$ cat src/rtl/fetch_pkg.sv
`default_nettype none
// ============================================================================
// Module      : fetch_pkg
// Description : Shared widths, queue entry type and count-width helper for
//               the fetch queue unit.
// Revision    : 1.0 - initial release
// ============================================================================
package fetch_pkg;

  localparam int DATA_WIDTH = 32;
  localparam int ADDR_WIDTH = 32;
  localparam int INST_BYTES = 4;
  localparam logic [ADDR_WIDTH-1:0] RESET_PC = 32'h8000_0000;

  typedef struct packed {
    logic [DATA_WIDTH-1:0] inst;
    logic [ADDR_WIDTH-1:0] pc;
  } fetch_entry_t;

  // Bits needed to hold a count in the range 0..n inclusive.
  function automatic int cnt_width(input int n);
    return $clog2(n + 1);
  endfunction

endpackage
`default_nettype wire

$ cat src/rtl/fetch_queue_unit_if.sv
`default_nettype none
// ============================================================================
// Module      : fetch_queue_unit_if
// Description : Redirect, instruction-memory and decode handshake signals of
//               the fetch queue unit; master is the fetch unit itself.
// Revision    : 1.0 - initial release
// ============================================================================
interface fetch_queue_unit_if #(
  parameter int DataWidth = 32,
  parameter int AddrWidth = 32
);

  logic                 jumpFlag_i;
  logic [AddrWidth-1:0] jumpAddr_i;
  logic                 request_o;
  logic [AddrWidth-1:0] instAddr_fetch_o;
  logic                 grant_i;
  logic                 dataOk_i;
  logic [DataWidth-1:0] inst_fetch_i;
  logic                 valid_o;
  logic                 ready_i;
  logic [DataWidth-1:0] inst_o;
  logic [AddrWidth-1:0] instAddr_o;

  modport master (
    input  jumpFlag_i, jumpAddr_i, grant_i, dataOk_i, inst_fetch_i, ready_i,
    output request_o, instAddr_fetch_o, valid_o, inst_o, instAddr_o
  );

  modport slave (
    output jumpFlag_i, jumpAddr_i, grant_i, dataOk_i, inst_fetch_i, ready_i,
    input  request_o, instAddr_fetch_o, valid_o, inst_o, instAddr_o
  );

endinterface
`default_nettype wire

$ cat src/rtl/fetch_fifo.sv
`default_nettype none
// ============================================================================
// Module      : fetch_fifo
// Description : Synchronous FIFO with flush and occupancy count; depth need
//               not be a power of two.
// Revision    : 1.0 - initial release
// ============================================================================
module fetch_fifo
  import fetch_pkg::*;
#(
  parameter  int WIDTH = 32,
  parameter  int DEPTH = 4,
  localparam int CNT_W = cnt_width(DEPTH)
) (
  input  wire logic             clk,
  input  wire logic             rst,
  input  wire logic             flush,
  input  wire logic             push,
  input  wire logic [WIDTH-1:0] push_data,
  input  wire logic             pop,
  output logic      [WIDTH-1:0] pop_data,
  output logic      [CNT_W-1:0] count
);

  localparam int PTR_W = (DEPTH > 1) ? $clog2(DEPTH) : 1;

  logic [WIDTH-1:0] r_mem [DEPTH];
  logic [PTR_W-1:0] r_wr_ptr;
  logic [PTR_W-1:0] r_rd_ptr;
  logic [CNT_W-1:0] r_count;
  logic             w_do_push;
  logic             w_do_pop;

  function automatic logic [PTR_W-1:0] next_ptr(input logic [PTR_W-1:0] p);
    return (p == PTR_W'(DEPTH - 1)) ? '0 : p + PTR_W'(1);
  endfunction

  // A push into a full FIFO is only taken when the head leaves in the same cycle.
  assign w_do_pop  = pop & (r_count != '0);
  assign w_do_push = push & ((r_count != CNT_W'(DEPTH)) | w_do_pop);

  always_ff @(posedge clk) begin
    if (rst) begin
      r_wr_ptr <= '0;
      r_rd_ptr <= '0;
      r_count  <= '0;
      for (int i = 0; i < DEPTH; i++) begin
        r_mem[i] <= '0;
      end
    end else if (flush) begin
      r_wr_ptr <= '0;
      r_rd_ptr <= '0;
      r_count  <= '0;
    end else begin
      if (w_do_push) begin
        r_mem[r_wr_ptr] <= push_data;
        r_wr_ptr        <= next_ptr(r_wr_ptr);
      end
      if (w_do_pop) begin
        r_rd_ptr <= next_ptr(r_rd_ptr);
      end
      if (w_do_push && !w_do_pop) begin
        r_count <= r_count + CNT_W'(1);
      end else if (!w_do_push && w_do_pop) begin
        r_count <= r_count - CNT_W'(1);
      end
    end
  end

  assign pop_data = r_mem[r_rd_ptr];
  assign count    = r_count;

endmodule
`default_nettype wire

$ cat src/rtl/fetch_queue_unit.sv
`default_nettype none
// ============================================================================
// Module      : fetch_queue_unit
// Description : Sequential fetch with bounded outstanding requests, an
//               instruction/PC queue to decode and jump redirect with drop of
//               stale in-flight responses.
// Revision    : 1.0 - initial release
// ============================================================================
module fetch_queue_unit
  import fetch_pkg::*;
#(
  parameter int                   DataWidth      = DATA_WIDTH,
  parameter int                   AddrWidth      = ADDR_WIDTH,
  parameter int                   Depth          = 4,
  parameter int                   MaxOutstanding = 2,
  parameter logic [AddrWidth-1:0] ResetPc        = AddrWidth'(RESET_PC),
  parameter int                   InstBytes      = INST_BYTES
) (
  input wire logic        clk,
  input wire logic        reset,
  fetch_queue_unit_if.master bus
);

  localparam int CNT_W = cnt_width(Depth);
  localparam int OUT_W = cnt_width(MaxOutstanding);

  logic [AddrWidth-1:0]           r_pc;
  logic [OUT_W-1:0]               r_outstanding;
  logic [OUT_W-1:0]               r_discard;

  logic                           w_grant;
  logic                           w_ok;
  logic                           w_push;
  logic                           w_pop;
  logic                           w_credit;
  logic [31:0]                    w_used;
  logic [OUT_W-1:0]               w_out_next;
  logic [OUT_W-1:0]               w_tag_count;
  logic [CNT_W-1:0]               w_fifo_count;
  logic [AddrWidth-1:0]           w_tag_pc;
  logic [DataWidth+AddrWidth-1:0] w_head;

  // Live in-flight requests each own a future queue slot; stale ones do not.
  assign w_used   = 32'(w_fifo_count) + 32'(r_outstanding) - 32'(r_discard);
  assign w_credit = (32'(r_outstanding) < 32'(MaxOutstanding)) && (w_used < 32'(Depth));

  assign bus.request_o = ~reset & ~bus.jumpFlag_i & w_credit;
  assign w_grant       = bus.request_o & bus.grant_i;
  assign w_ok          = bus.dataOk_i & (w_tag_count != '0);
  assign w_push        = w_ok & (r_discard == '0) & ~bus.jumpFlag_i;
  assign w_pop         = bus.valid_o & bus.ready_i;
  assign w_out_next    = r_outstanding + OUT_W'(w_grant) - OUT_W'(w_ok);

  // After a jump every request still in flight is from the old path.
  always_ff @(posedge clk) begin
    if (reset) begin
      r_pc          <= ResetPc;
      r_outstanding <= '0;
      r_discard     <= '0;
    end else begin
      r_outstanding <= w_out_next;
      if (bus.jumpFlag_i) begin
        r_pc      <= bus.jumpAddr_i;
        r_discard <= w_out_next;
      end else begin
        if (w_grant) begin
          r_pc <= r_pc + AddrWidth'(InstBytes);
        end
        if (w_ok && (r_discard != '0)) begin
          r_discard <= r_discard - OUT_W'(1);
        end
      end
    end
  end

  fetch_fifo #(
    .WIDTH (AddrWidth),
    .DEPTH (MaxOutstanding)
  ) u_tag_fifo (
    .clk       (clk),
    .rst       (reset),
    .flush     (1'b0),
    .push      (w_grant),
    .push_data (r_pc),
    .pop       (w_ok),
    .pop_data  (w_tag_pc),
    .count     (w_tag_count)
  );

  fetch_fifo #(
    .WIDTH (DataWidth + AddrWidth),
    .DEPTH (Depth)
  ) u_entry_fifo (
    .clk       (clk),
    .rst       (reset),
    .flush     (bus.jumpFlag_i),
    .push      (w_push),
    .push_data ({bus.inst_fetch_i, w_tag_pc}),
    .pop       (w_pop),
    .pop_data  (w_head),
    .count     (w_fifo_count)
  );

  assign bus.instAddr_fetch_o        = r_pc;
  assign bus.valid_o                 = (w_fifo_count != '0);
  assign {bus.inst_o, bus.instAddr_o} = w_head;

endmodule
`default_nettype wire
$ cat src/flat_wrapper.sv
// flat-port wrapper written by rule: the top's interface ports become plain ports
module fetch_queue_unit_flat import fetch_pkg::*;
#(
  parameter int                   DataWidth      = DATA_WIDTH,
  parameter int                   AddrWidth      = ADDR_WIDTH,
  parameter int                   Depth          = 4,
  parameter int                   MaxOutstanding = 2,
  parameter logic [AddrWidth-1:0] ResetPc        = AddrWidth'(RESET_PC),
  parameter int                   InstBytes      = INST_BYTES
)
  (clk, reset, bus_jumpFlag_i, bus_jumpAddr_i, bus_grant_i, bus_dataOk_i, bus_inst_fetch_i, bus_ready_i, bus_request_o, bus_instAddr_fetch_o, bus_valid_o, bus_inst_o, bus_instAddr_o);
  fetch_queue_unit_if #(.DataWidth(DataWidth), .AddrWidth(AddrWidth)) bus_i ();
  input wire logic clk;
  input wire logic reset;
  input wire logic [$bits(bus_i.jumpFlag_i)-1:0] bus_jumpFlag_i;
  input wire logic [$bits(bus_i.jumpAddr_i)-1:0] bus_jumpAddr_i;
  input wire logic [$bits(bus_i.grant_i)-1:0] bus_grant_i;
  input wire logic [$bits(bus_i.dataOk_i)-1:0] bus_dataOk_i;
  input wire logic [$bits(bus_i.inst_fetch_i)-1:0] bus_inst_fetch_i;
  input wire logic [$bits(bus_i.ready_i)-1:0] bus_ready_i;
  output wire logic [$bits(bus_i.request_o)-1:0] bus_request_o;
  output wire logic [$bits(bus_i.instAddr_fetch_o)-1:0] bus_instAddr_fetch_o;
  output wire logic [$bits(bus_i.valid_o)-1:0] bus_valid_o;
  output wire logic [$bits(bus_i.inst_o)-1:0] bus_inst_o;
  output wire logic [$bits(bus_i.instAddr_o)-1:0] bus_instAddr_o;
  assign bus_i.jumpFlag_i = bus_jumpFlag_i;
  assign bus_i.jumpAddr_i = bus_jumpAddr_i;
  assign bus_i.grant_i = bus_grant_i;
  assign bus_i.dataOk_i = bus_dataOk_i;
  assign bus_i.inst_fetch_i = bus_inst_fetch_i;
  assign bus_i.ready_i = bus_ready_i;
  assign bus_request_o = bus_i.request_o;
  assign bus_instAddr_fetch_o = bus_i.instAddr_fetch_o;
  assign bus_valid_o = bus_i.valid_o;
  assign bus_inst_o = bus_i.inst_o;
  assign bus_instAddr_o = bus_i.instAddr_o;
  fetch_queue_unit #(.DataWidth(DataWidth), .AddrWidth(AddrWidth), .Depth(Depth), .MaxOutstanding(MaxOutstanding), .ResetPc(ResetPc), .InstBytes(InstBytes)) u_core (.clk(clk), .reset(reset), .bus(bus_i));
endmodule
$ cat config.mk
export PLATFORM = ihp-sg13g2
export DESIGN_NAME = fetch_queue_unit_flat
export DESIGN_NICKNAME = d
export VERILOG_FILES = /design/src/rtl/fetch_pkg.sv /design/src/rtl/fetch_queue_unit_if.sv /design/src/rtl/fetch_fifo.sv /design/src/rtl/fetch_queue_unit.sv /design/src/flat_wrapper.sv
export SDC_FILE = /design/constraint.sdc
export NUM_CORES = 1
export LEC_CHECK = 0
export BUFFER_PORTS_ARGS = -buffer_cell sg13g2_buf_1
export CORE_UTILIZATION = 40
export DETAILED_ROUTE_END_ITERATION = 8
export SLEW_MARGIN = 20
export SYNTH_ARGS = -nofsm -noshare
export SYNTH_HDL_FRONTEND = slang
export SYNTH_HIERARCHICAL = 1
export SYNTH_SLANG_ARGS = --single-unit
$ cat constraint.sdc
create_clock -name clk -period 2.1 [get_ports clk]
set_clock_uncertainty 0.2 [all_clocks]
set_input_delay 0 -clock clk [delete_from_list [all_inputs] [get_ports clk]]
set_output_delay 0 -clock clk [all_outputs]
set_load 0.03 [all_outputs]
---- After elaboration in Yosys (flattened, before gate mapping) ----
Memories as Yosys holds them, arrays and structs flattened. A register that Yosys moved wholly into a read port is not among the register bits.
Index checks and enable logic that the tools add are counted.
cells by class
  bitwise logic cells ..................... 15
  equal/unequal tests ..................... 4
  add/sub/neg operators ................... 14
  reductions and logical operators ........ 21
  order comparisons ....................... 2
  mux-type cells .......................... 31
operators by type and width
  cell                                                                    number
  32-bit 2-to-1 mux                                                       3
  64-bit 2-to-1 mux                                                       1
  64-bit OR reduction                                                     1
  32-bit by 3-bit adder with 32-bit output (second input constant)        1
  32-bit by 3-bit < comparator with 1-bit output (second input constant)  1
  32-bit OR reduction                                                     1
  32-bit by 2-bit subtractor with 32-bit output                           1
  2-bit 2-to-1 mux                                                        9
  1-bit 2-to-1 mux                                                        16
  2-bit nonzero test                                                      6
  1-bit AND                                                               11
  2-bit by 1-bit adder with 2-bit output (second input constant)          3
  1-bit logical AND                                                       6
  3-bit 2-to-1 mux                                                        2
  3-bit by 2-bit adder with 4-bit output                                  1
  2-bit equality test (second input constant)                             2
  1-bit zero test                                                         4
  2-bit by 1-bit subtractor with 2-bit output (second input constant)     2
  3-bit by 1-bit adder with 3-bit output (second input constant)          1
  3-bit inequality test (second input constant)                           1
  3-bit nonzero test                                                      1
  3-bit by 1-bit subtractor with 3-bit output (second input constant)     1
  1-bit adder (second input constant)                                     2
  2-bit by 1-bit adder with 2-bit output                                  1
  other kinds (7)                                                         9
word-level totals
  output and inout port bits .............. 98
  memories kept ........................... 2
  logic and storage cells ................. 98
  memory bits (writable) .................. 320
  input port bits ......................... 70
  flip-flop bits (word level) ............. 47
memories
  memory                     words  width  read ports  clocked after Yosys merged registers in  wr ports  line              source
  u_core.u_entry_fifo.r_mem  4      64     1           1                                        4         fetch_fifo.sv:27  logic [WIDTH-1:0] r_mem [DEPTH];
  u_core.u_tag_fifo.r_mem    2      32     1           1                                        2         fetch_fifo.sv:27

---- Depth between registers and ports, before layout ----
Gate-level depths: netlist (run 1).
  word-level depth ........................ 12
  gate-level depth with buffers ........... 12
  gate-level depth less buffers ........... 9

---- Hierarchy ----
Netlist (run 1), hierarchy kept.
modules (own cells, without submodules)
  module                             cells each  times used  seq. area each (µm²)  area an instance (µm²)
  fetch_fifo at u_core.u_entry_fifo  1033        1           12982.0               25029.6
  fetch_fifo at u_core.u_tag_fifo    273         1           3380.2                6263.3
  fetch_queue_unit                   329         1           1763.6                4645.8

---- Worst setup path after synthesis (run 1) ----
No wires, ideal clock.
  path kind ............................... register to register
  start ................................... register u_core.u_entry_fifo.r_count[1] (netlist: u_core/u_entry_fifo/count[1])
  end ..................................... memory u_core.u_tag_fifo.r_mem[0][22]
  slack ................................... 0.167 ns
  path buffers ............................ 3
  required time ........................... 1.777 ns
  clock period less this slack ............ 1.933 ns
  arrival time ............................ 1.610 ns
  cell stages (with the launch flop) ...... 12
  setup time .............................. 0.123 ns
  cell sequence ........................... dfrbpq_1 -> xnor2_1 -> nand2_1 -> a221oi_1 -> a21o_2 -> nand2_2 -> buf_4 -> o21ai_1 -> or4_1 -> buf_8 -> buf_16 -> mux2_1
RTL lines
  what                    line              source
  start, declared         fetch_fifo.sv:30  logic [CNT_W-1:0] r_count;
  start signal, assigned  fetch_fifo.sv:63  r_count <= r_count + CNT_W'(1);
  start signal, assigned  fetch_fifo.sv:65  r_count <= r_count - CNT_W'(1);
  end, declared           fetch_fifo.sv:27

---- Final worst setup path (run 1) ----
  start ................................... register u_core.r_pc[12] (netlist: u_core/bus.instAddr_fetch_o[12])
  end ..................................... register u_core.r_pc[28] (netlist: u_core/bus.instAddr_fetch_o[28])
on the way
  cells in the longest elaborated chain, start to end .. 3
RTL lines
  what                                      line                    source
  start, declared                           fetch_queue_unit.sv:27  logic [AddrWidth-1:0] r_pc;
  start signal, assigned                    fetch_queue_unit.sv:57  r_pc <= ResetPc;
  start signal, assigned                    fetch_queue_unit.sv:63  r_pc <= bus.jumpAddr_i;
  start signal, assigned                    fetch_queue_unit.sv:67  r_pc <= r_pc + AddrWidth'(InstBytes);
  32-bit by 3-bit adder with 32-bit output  fetch_queue_unit.sv:67
  32-bit 2-to-1 mux                         fetch_queue_unit.sv:66  if (w_grant) begin
  32-bit 2-to-1 mux                         fetch_queue_unit.sv:62  if (bus.jumpFlag_i) begin
Every way passes these cells. The select of a mux whose other input is x is not followed.
A chain may end at the register's enable or synchronous reset.

==> results of run 1 <==
[cell families after synthesis]
family	count (synthesis)	synth area share, %
multiplexers	427	25.1
buffers and inverters	136	6.07
flip-flops	370	50.4
other	4	0.0808
AO/OA/AOI/OAI	100	2.82
AND/OR/NAND/NOR	587	15.0
XOR/XNOR	11	0.444
[area by class of cell]
type	count	area [um^2]	area share [%]
sequential	370	18100	41.9
timing repair buffer	434	4070	9.41
inverter	16	87.1	0.201
multi-input combinational	1125	15600	36.1
clock buffer	58	2630	6.08
tie	374	2710	6.27
[power groups by stage]
stage / Clock (mW) / Combinational [mW] / Sequential (mW)
final: 6.11 / 0.546 / 9.66
after global placement: 0 / 0.447 / 9.74
after detailed placement: 0 / 0.453 / 9.74
after CTS: 6.20 / 0.538 / 9.66
after floorplan: 0 / 0.275 / 9.76
after global routing: 6.46 / 0.608 / 9.67
[registers in the layout, summed over array words and instances (netlist names), named ones only]
name,flops
u_core/u_entry_fifo/count,3
u_core/r_outstanding,2
u_core/u_entry_fifo/r_rd_ptr,2
u_core/bus.instAddr_fetch_o,32
u_core/u_entry_fifo/r_mem,256
u_core/u_tag_fifo/r_mem,64
u_core/u_tag_fifo/count,2
u_core/u_entry_fifo/r_wr_ptr,2
u_core/u_tag_fifo/r_rd_ptr,1
u_core/r_discard,2
u_core/u_tag_fifo/r_wr_ptr,1
[tightest hold or removal path: cells and delay by family]
kind	cells	cell delay [ns]
AND/OR/NAND/NOR	1	0.04
buffers and inverters	2	0.43
AO/OA/AOI/OAI	1	0.05
[per-stage QoR]
| stage | setup WS, ns | power (mW) | area (um^2) | utilization, % |
|---|---|---|---|---|
| finish | 0.137 | 16.3 | 43300 | 49.1 |
| global route | -0.0153 | 16.7 | 43300 | 49.1 |
| CTS | 0.0526 | 16.4 | 43200 | 49.0 |
| detailed placement | 0.00335 | 10.2 | 39400 | 44.7 |
| global placement | 0.0925 | 10.2 | 39400 | 44.7 |
| floorplan | 0.167 | 10.0 | 38600 | - |
[cell usage in the layout, fill, tap and decap left out, types with 7 or more instances in the layout]
cell type        n
mux4_1          64
nand2b_1        11
mux2_2           7
dfrbpq_1       370
nand4_1         11
and3_1          12
xnor2_1          7
nand3_1         12
buf_4           10
dlygate4sd3_1   71
mux2_1         356
o21ai_1         27
nand2_1         34
and2_1          15
buf_16          58
inv_1           16
tiehi          370
buf_8            9
buf_2           32
nor3_1          17
a22oi_1         23
buf_1          312
nor2b_1        403
nor2_1          35
a21oi_1         34
[layer usage]
metal	wire length, um	global-route usage [%]	vias to the layer above	share of wire, %
Metal1	-	-	7175	-
Metal2	32800	17.0	5974	51
Metal3	31200	13.1	133	48
Metal4	549	0	0	0.85
Metal5	0	0	-	0
[final timing paths]
path                                                      start                              end
worst max-delay path            u_core/bus.instAddr_fetch_o[12]  u_core/bus.instAddr_fetch_o[28]
worst min-delay path                          bus_jumpAddr_i[0]   u_core/bus.instAddr_fetch_o[0]
worst max register to register  u_core/bus.instAddr_fetch_o[12]  u_core/bus.instAddr_fetch_o[28]
worst min register to register  u_core/u_entry_fifo/r_rd_ptr[1]                         register
[repair_timing]
action / CTS / global route
resized for setup: 1 / 16
setup buffers: 0 / 2
hold endpoints to repair: 170 / 0
hold buffers: 71 / 0
setup endpoints to repair: 25 / 88
pin swaps: 0 / 3
==> qor.yml, run 1 <==
n_tap_cell: 0
r2r_slack_ns: 0.14
grt_pass1_vias: 14600
insertedDiodeCount: 0
ant_nets: 0
cts_buffers: 56
hold_violations: 0
fp.dieW_um: 335
r2r_cells: 8
p_int_mw: 13.8
cp_top_family: "simple AND/OR/NAND/NOR gates"
p_per_area_nw_per_um2: 377
max_stage_delay_ns: 0.40
yosysMostFrequentCell: "nor2b_1"
power.share.combinational_pct: 3.3
p_leak_nw: 3070
avgSynthCellArea_um2: 22.0
end_kind: "register"
avgViaCountPerCell: 5.59
finalSetupTns_ns: 0
core-area_um2: 88200
io_pins: 168
clockRootBuffer: "buf_16"
final_nets: 2447
wl_mm: 64.5
yosysTopAreaCellShare_pct: 50.4
n_fill_cell: 4893
power.switching_mw: 2.49
fp.dieArea_um2: 112000
drt_pre_antenna_iters: 5
synthCells: 1635
synthesis.area_um2: 35900
yosysTopAreaCell: "dfrbpq_1"
cts_tree: "done"
cts_sinks: 370
synth.distinct_cells: 44
h-tree-depth: 3
ir_drop_mv: 8.77
wl_per_cell_um: 27.1
crit_cells: 8
fin_crit_ns: 1.96
p_seq_share_pct: 59.2
crit_required_ns: 2.05
hold_ws_ns: 0.0726
hp-class: "in -> reg"
crit_arrival_ns: 1.91
yosysWarningCount: 6
die_y_um: 335
drv_fanout: 0
drc: 0
clk_pin_slew_ns: 0.03
cp_slowest_cell: "dlygate4sd3_1"
p_clk_share_pct: 37.5
maxSlewHeadroom_pct: 84.6
vias: 13300
whs_path_depth: 4
port_buffers: 167
status: "finished, final reports clean"
first_iter_violations: 523
yosys-top-cells-area: "dfrbpq_1 (50%), mux2_1 (18%), nor2b_1 (10%), mux4_1 (6.8%), buf_16 (3.0%)"
antenna_found_initial: 0
place.gp.congestion: 0.522
finalSetupViolCount: 0
yosysSeqAreaShare_pct: 50.4
worstMarginPinSlew_ns: 0.386
path_buf_inv: 1
fmax_mhz: 509
area_growth_pct: 20.4
synthTopCellsByCount: "nor2b_1 (403), dfrbpq_1 (370), mux2_1 (356)"
crit_type: "reg -> reg"
drv_slew: 0
worstPathCellList: "and4_2, nand4_1, nor2_1, nand3_1, nor3_1, a22oi_1, dlygate4sd3_1, a21oi_1"
cts_buffer_depth: 3
startpoint_type: "register"
stdcell_count: 2377
drv_cap: 0
clk_latency_ns: 0.28
ys_ff_latch: 370
p_sw_share_pct: 15.2
grt-ovfl-total: 0
grt_pass1_wl_mm: 100
dp_cells: 2246
hpwl_mm: 49.3
fin_crit_sh_pct: 93.5
path_max_fanout: 6
drive_gt1_share_pct: 5.72
start_util_pct: 40.8
rows: 78
grt_max_degree: 9
grt_usage_pct: 7.44
synth-main-ff-cell: "dfrbpq_1"
Note: power is estimated with default switching activity, not from simulation.
==> run 2, diff against run 1 <==
SYNTH_HIERARCHICAL = unset   (was 1)
==> run 2 against run 1 <==
Effect of this change:
- via count up 10%
- setup slack worse by 0.0097 ns
- design area down 4.0%
- utilization up 0.82 points
- sequential cell count unchanged
- count of clock-buffer cells in the layout unchanged
- non-clock buffer count up 51
- global-route usage up 0.94 points
- die area down 5.4%
- routed wire length up 6.3%
- final cell count up 7.0%
- register-to-register slack about the same
- highest routed layer unchanged
==> qor.yml, run 2 <==
status: "finished, final reports clean"
drive_gt1_share_pct: 4.21
grt_pass1_vias: 15300
synthCells: 1831
p_per_area_nw_per_um2: 398
hold_violations: 0
final_common_cell: "buf_1"
drv_cap: 0
yosys-top-cells-area: "dfrbpq_1 (54%), mux4_1 (7.2%), o21ai_1 (4.8%), mux2_1 (4.2%), nand2_1 (3.7%)"
yosysTopAreaCellShare_pct: 53.7
worstMarginPinSlew_ns: 0.537
clk_latency_ns: 0.28
final_cell_mix: "buf_1 (373), dfrbpq_1 (370), tiehi (370)"
avgSynthCellArea_um2: 18.5
dr_wl_metal4_mm: 1.32
top_register: "u_core.u_entry_fifo.r_mem"
fin_crit_sh_pct: 93.9
fmax_mhz: 507
path_buf_inv: 3
cts_buffer_depth: 3
path_max_fanout: 8
worstPathCellList: "dlygate4sd3_1, buf_1, or2_1, nor3_1, nand4_1, mux2_1, a21o_1, or3_1, buf_2, mux2_1"
n_fill_cell: 4651
cp_slowest_cell: "dlygate4sd3_1"
synth.distinct_cells: 35
wl_metal2_mm: 35.6
synthTopCellsByCount: "dfrbpq_1 (370), o21ai_1 (177), nand2_1 (170)"
cts_sinks: 370
crit_required_ns: 2.05
end_kind: "register"
final_nets: 2613
die_y_um: 326
drv_slew: 0
synthesis.area_um2: 33800
max_stage_delay_ns: 0.36
power.total_mw: 16.5
start_util_pct: 40.6
crit_arrival_ns: 1.93
drv_fanout: 0
port_buffers: 167
maxSlewHeadroom_pct: 78.6
fin_crit_ns: 1.97
synth-main-ff-cell: "dfrbpq_1"
crit_type: "in -> reg"
hold_ws_ns: 0.0824
fp.dieW_um: 326
rows: 76
hpwl_mm: 53.1
clk_pin_slew_ns: 0.03
grt-ovfl-total: 0
ir_drop_mv: 5.76
cp_top_family: "simple AND/OR/NAND/NOR gates"
first_iter_violations: 763
hp-class: "in -> reg"
rsz0062_at_grt: "no"
ys_ff_latch: 370
yosysTopAreaCell: "dfrbpq_1"
worst_path_most_repeated_cell: "mux2_1"
ant_nets: 0
wl_mm: 68.6
insertedDiodeCount: 0
antenna_found_initial: 0
io_pins: 168
yosysSeqAreaShare_pct: 53.7
yosysWarningCount: 1
h-tree-depth: 3
largest_reg_flops: 256
p_leak_nw: 2840
vias: 14600
wl_metal3_mm: 31.7
grt_usage_pct: 8.38
yosysMostFrequentCell: "dfrbpq_1"
avgViaCountPerCell: 5.74
place.gp.congestion: 0.517
drc: 0
cts_tree: "done"
core-area_um2: 83300
final_core_util_pct: 49.9
cts_buffers: 56
fp.dieArea_um2: 106000
drt_pre_antenna_iters: 6
area_growth_pct: 23.0
n_tap_cell: 0
grt_max_degree: 9
clockRootBuffer: "buf_16"
finalSetupViolCount: 0
startpoint_type: "input pin"
grt_pass1_wl_mm: 106
wl_per_cell_um: 27.0
## run 2: cell types whose count changed in the layout (fill, tap and decap cells not counted), moves of 113 or more
cell | before | now
nor2b_1 | 403 | 110
mux2_1 | 356 | 78
o21ai_1 | 27 | 177
inv_1 | 16 | 153
nand2_1 | 34 | 170
nand3_1 | 12 | 125
## run 2: path summary, 6_finish.rpt
kind              slack, ns                              end                       startpoint  cells past startpoint
setup / recovery       0.13   u_core.u_tag_fifo.r_mem[0][18]                   bus_jumpFlag_i                     10
hold / removal         0.08  u_core.bus.instAddr_fetch_o[21]               bus_jumpAddr_i[21]                      4
setup reg to reg       0.14   u_core.u_tag_fifo.r_mem[0][18]     u_core.u_entry_fifo.count[1]                      8
hold reg to reg        0.09  u_core.u_entry_fifo.r_mem[0][1]  u_core.u_entry_fifo.r_mem[0][1]                      2
## run 2: final cells by class
class                           instances  area (um^2)  share of cell area [%]
Clock buffer                           58         2630                    6.33
Timing Repair Buffer                  485         4370                    10.5
Tie cell                              370         2690                    6.46
Inverter                              153          833                    2.00
Multi-Input combinational cell       1107        12900                    31.1
Sequential cell                       370        18100                    43.6
## run 2: timing repair
| action | 4_1_cts | 5_1_grt |
|---|---|---|
| endpoints found under the setup margin | 4 | 55 |
| resized for setup | 0 | 3 |
| setup buffers | 1 | 2 |
| hold buffers | 69 | 0 |
| pin swaps | 1 | 1 |
| endpoints found under the hold margin | 172 | 0 |
## run 2: power by group
part | total, mW | internal (mW) | switching, mW
Combinational | 0.717 | 0.265 | 0.452
Sequential | 9.71 | 9.66 | 0.0588
Clock | 6.11 | 4.01 | 2.09
## run 2: logic make-up after synthesis
kind of cell,count (synthesis),share of synthesized area (%)
AND/OR/NAND/NOR,559,14.5
AO/OA/AOI/OAI,390,11.6
buffers and inverters,353,8.17
other,1,0.0215
XOR/XNOR,16,0.687
multiplexers,142,11.4
flip-flops,370,53.7
## run 2: per-layer routing
layer / vias up / share of wire (%) / GRT usage (%)
Metal1: 7758 / - / -
Metal2: 6618 / 52 / 20.0
Metal3: 231 / 46 / 14.0
Metal4: 0 / 1.9 / 0.0561
Metal5: - / 0 / 0
## run 2: stage by stage
step           setup slack, ns  instances  TNS (ns)  area (um^2)
6_report                 0.127       2543         0        41500
5_1_grt                 0.0199       2543         0        41500
4_1_cts                0.00357       2541         0        41500
3_5_place_dp           -0.0113       2413   -0.0289        37700
3_3_place_gp            0.0141       2413         0        37700
2_1_floorplan            0.215       2200         0        36500
## run 2: worst register-to-register path, stage by stage (launching register included)
cell,delay (ns)
dfrbpq_1,0.21
xnor2_1,0.17
or3_1,0.16
nand4_1,0.12
mux2_1,0.18
a21o_1,0.13
or3_1,0.29
buf_2,0.20
mux2_1,0.16
==> run 3, diff against run 2 <==
PLACE_DENSITY = 0.62   (was unset)
clock period = 2.5 ns   (was 2.1 ns; I/O delays follow)
==> run 3 against run 2 <==
Effect of this change:
- first-iteration DRC count is 16% lower
- design area shrank 0.49%
- total power shrank 16%
- final cell count shrank 0.75%
- global-route usage is essentially flat
- via count decreased by 0.76%
- clock power down 16%
- sequential share of layout area rose by 0.22 points
- utilization down 0.25 points
- sequential power is 16% lower
- critical path type is now reg -> reg
- largest cell class unchanged
==> qor.yml, run 3 (synthesis results as in run 2) <==
p_per_area_nw_per_um2: 336
rsz0062_at_grt: "no"
place.gp.congestion: 0.511
dp_cells: 2392
startpoint_type: "register"
end_kind: "register"
grt-ovfl-total: 0
drive_gt1_share_pct: 3.49
grt_usage_pct: 8.39
ant_nets: 0
drc: 0
grt_max_degree: 9
antenna_found_initial: 0
grtUsagemetal2_pct: 20.3
worstMarginPinSlew_ns: 0.579
finalSetupTns_ns: 0
drv_cap: 0
grt_pass1_vias: 15100
n_fill_cell: 4671
first_iter_violations: 641
io_pins: 168
hpwl_mm: 53.3
status: "finished, final reports clean"
crit_arrival_ns: 2.30
clk_pin_slew_ns: 0.02
maxSlewHeadroom_pct: 76.9
drv_fanout: 0
final_core_util_pct: 49.6
avgViaCountPerCell: 5.74
top_register: "u_core.u_entry_fifo.r_mem"
port_buffers: 167
hold_ws_ns: 0.0749
top_usage_layer: "Metal2"
cts_buffers: 56
grt_pass1_wl_mm: 106
hold_violations: 0
wl_per_cell_um: 27.3
wl_mm: 68.9
hp-class: "in -> reg"
core-area_um2: 83300
final_cell_mix: "dfrbpq_1 (370), tiehi (370), buf_1 (367)"
n_tap_cell: 0
cts_tree: "done"
post_cts_resized: 0
fmax_mhz: 426
cts_sinks: 370
drv_slew: 0
grt.metal4_usage_pct: 0.0200
grt_use_metal3_pct: 13.8
cts_buffer_depth: 3
fp.dieW_um: 326
clk_latency_ns: 0.28
crit_type: "reg -> reg"
h-tree-depth: 3
drt_pre_antenna_iters: 4
start_util_pct: 40.6
fin_crit_ns: 2.35
crit_required_ns: 2.46
largest_reg_flops: 256
rows: 76
vias: 14500
p_leak_nw: 2850
power.total_mw: 13.9
finalSetupViolCount: 0
stdcell_count: 2524
area_growth_pct: 22.3
die_y_um: 326
fin_crit_sh_pct: 93.9
clockRootBuffer: "buf_16"
final_nets: 2594
insertedDiodeCount: 0
path_max_fanout: 8
ir_drop_mv: 8.47
fp.dieArea_um2: 106000
[run 3: layer usage]
| layer | part of all wire [%] | vias to the layer above | wire length (um) |
|---|---|---|---|
| Metal1 | - | 7709 | - |
| Metal2 | 52 | 6581 | 36100 |
| Metal3 | 46 | 206 | 31600 |
| Metal4 | 1.8 | 0 | 1210 |
| Metal5 | 0 | - | 0 |
[run 3: worst paths after layout]
kind | depth (start not counted) | slack [ns] | startpoint | endpoint
max | 11 | 0.15 | u_core.u_entry_fifo.count[1] | u_core.bus.instAddr_fetch_o[29]
min | 4 | 0.07 | bus_jumpAddr_i[17] | u_core.bus.instAddr_fetch_o[17]
max reg2reg | 11 | 0.15 | u_core.u_entry_fifo.count[1] | u_core.bus.instAddr_fetch_o[29]
min reg2reg | 2 | 0.09 | u_core.u_entry_fifo.r_mem[2][20] | u_core.u_entry_fifo.r_mem[2][20]
[run 3: final cells by class]
| type | instances | area, um^2 | share of cell area (%) |
|---|---|---|---|
| Sequential cell | 370 | 18100 | 43.8 |
| Inverter | 153 | 833 | 2.01 |
| Timing Repair Buffer | 466 | 4170 | 10.1 |
| Clock buffer | 58 | 2630 | 6.36 |
| Multi-Input combinational cell | 1107 | 12900 | 31.2 |
| Tie cell | 370 | 2690 | 6.50 |
[run 3: power breakdown]
part	switching, mW	internal [mW]
clock	1.76	3.37
combinational	0.367	0.226
sequential	0.0577	8.11
[run 3: what timing repair did]
item | 4_1_cts | 5_1_grt
endpoints found under the hold margin | 177 | 0
hold buffers | 73 | 0
setup endpoints to repair | 0 | 3
setup buffers | 0 | 1
[run 3: critical path, stage by stage, from the launching register on]
cell	delay [ns]
dfrbpq_1	0.21
nand3_1	0.24
or4_1	0.22
a22oi_1	0.08
a21oi_1	0.07
buf_1	0.14
a21oi_2	0.11
buf_1	0.16
buf_1	0.23
nand2_1	0.10
a21oi_1	0.08
dlygate4sd3_1	0.38
[run 3: stage by stage]
stage | area [um^2] | setup slack (ns)
6_report | 41300 | 0.153
5_1_grt | 41300 | 0.00704
4_1_cts | 41300 | 0.0188
3_5_place_dp | 37500 | 0.305
3_3_place_gp | 37500 | 0.290
2_1_floorplan | 36500 | 0.615
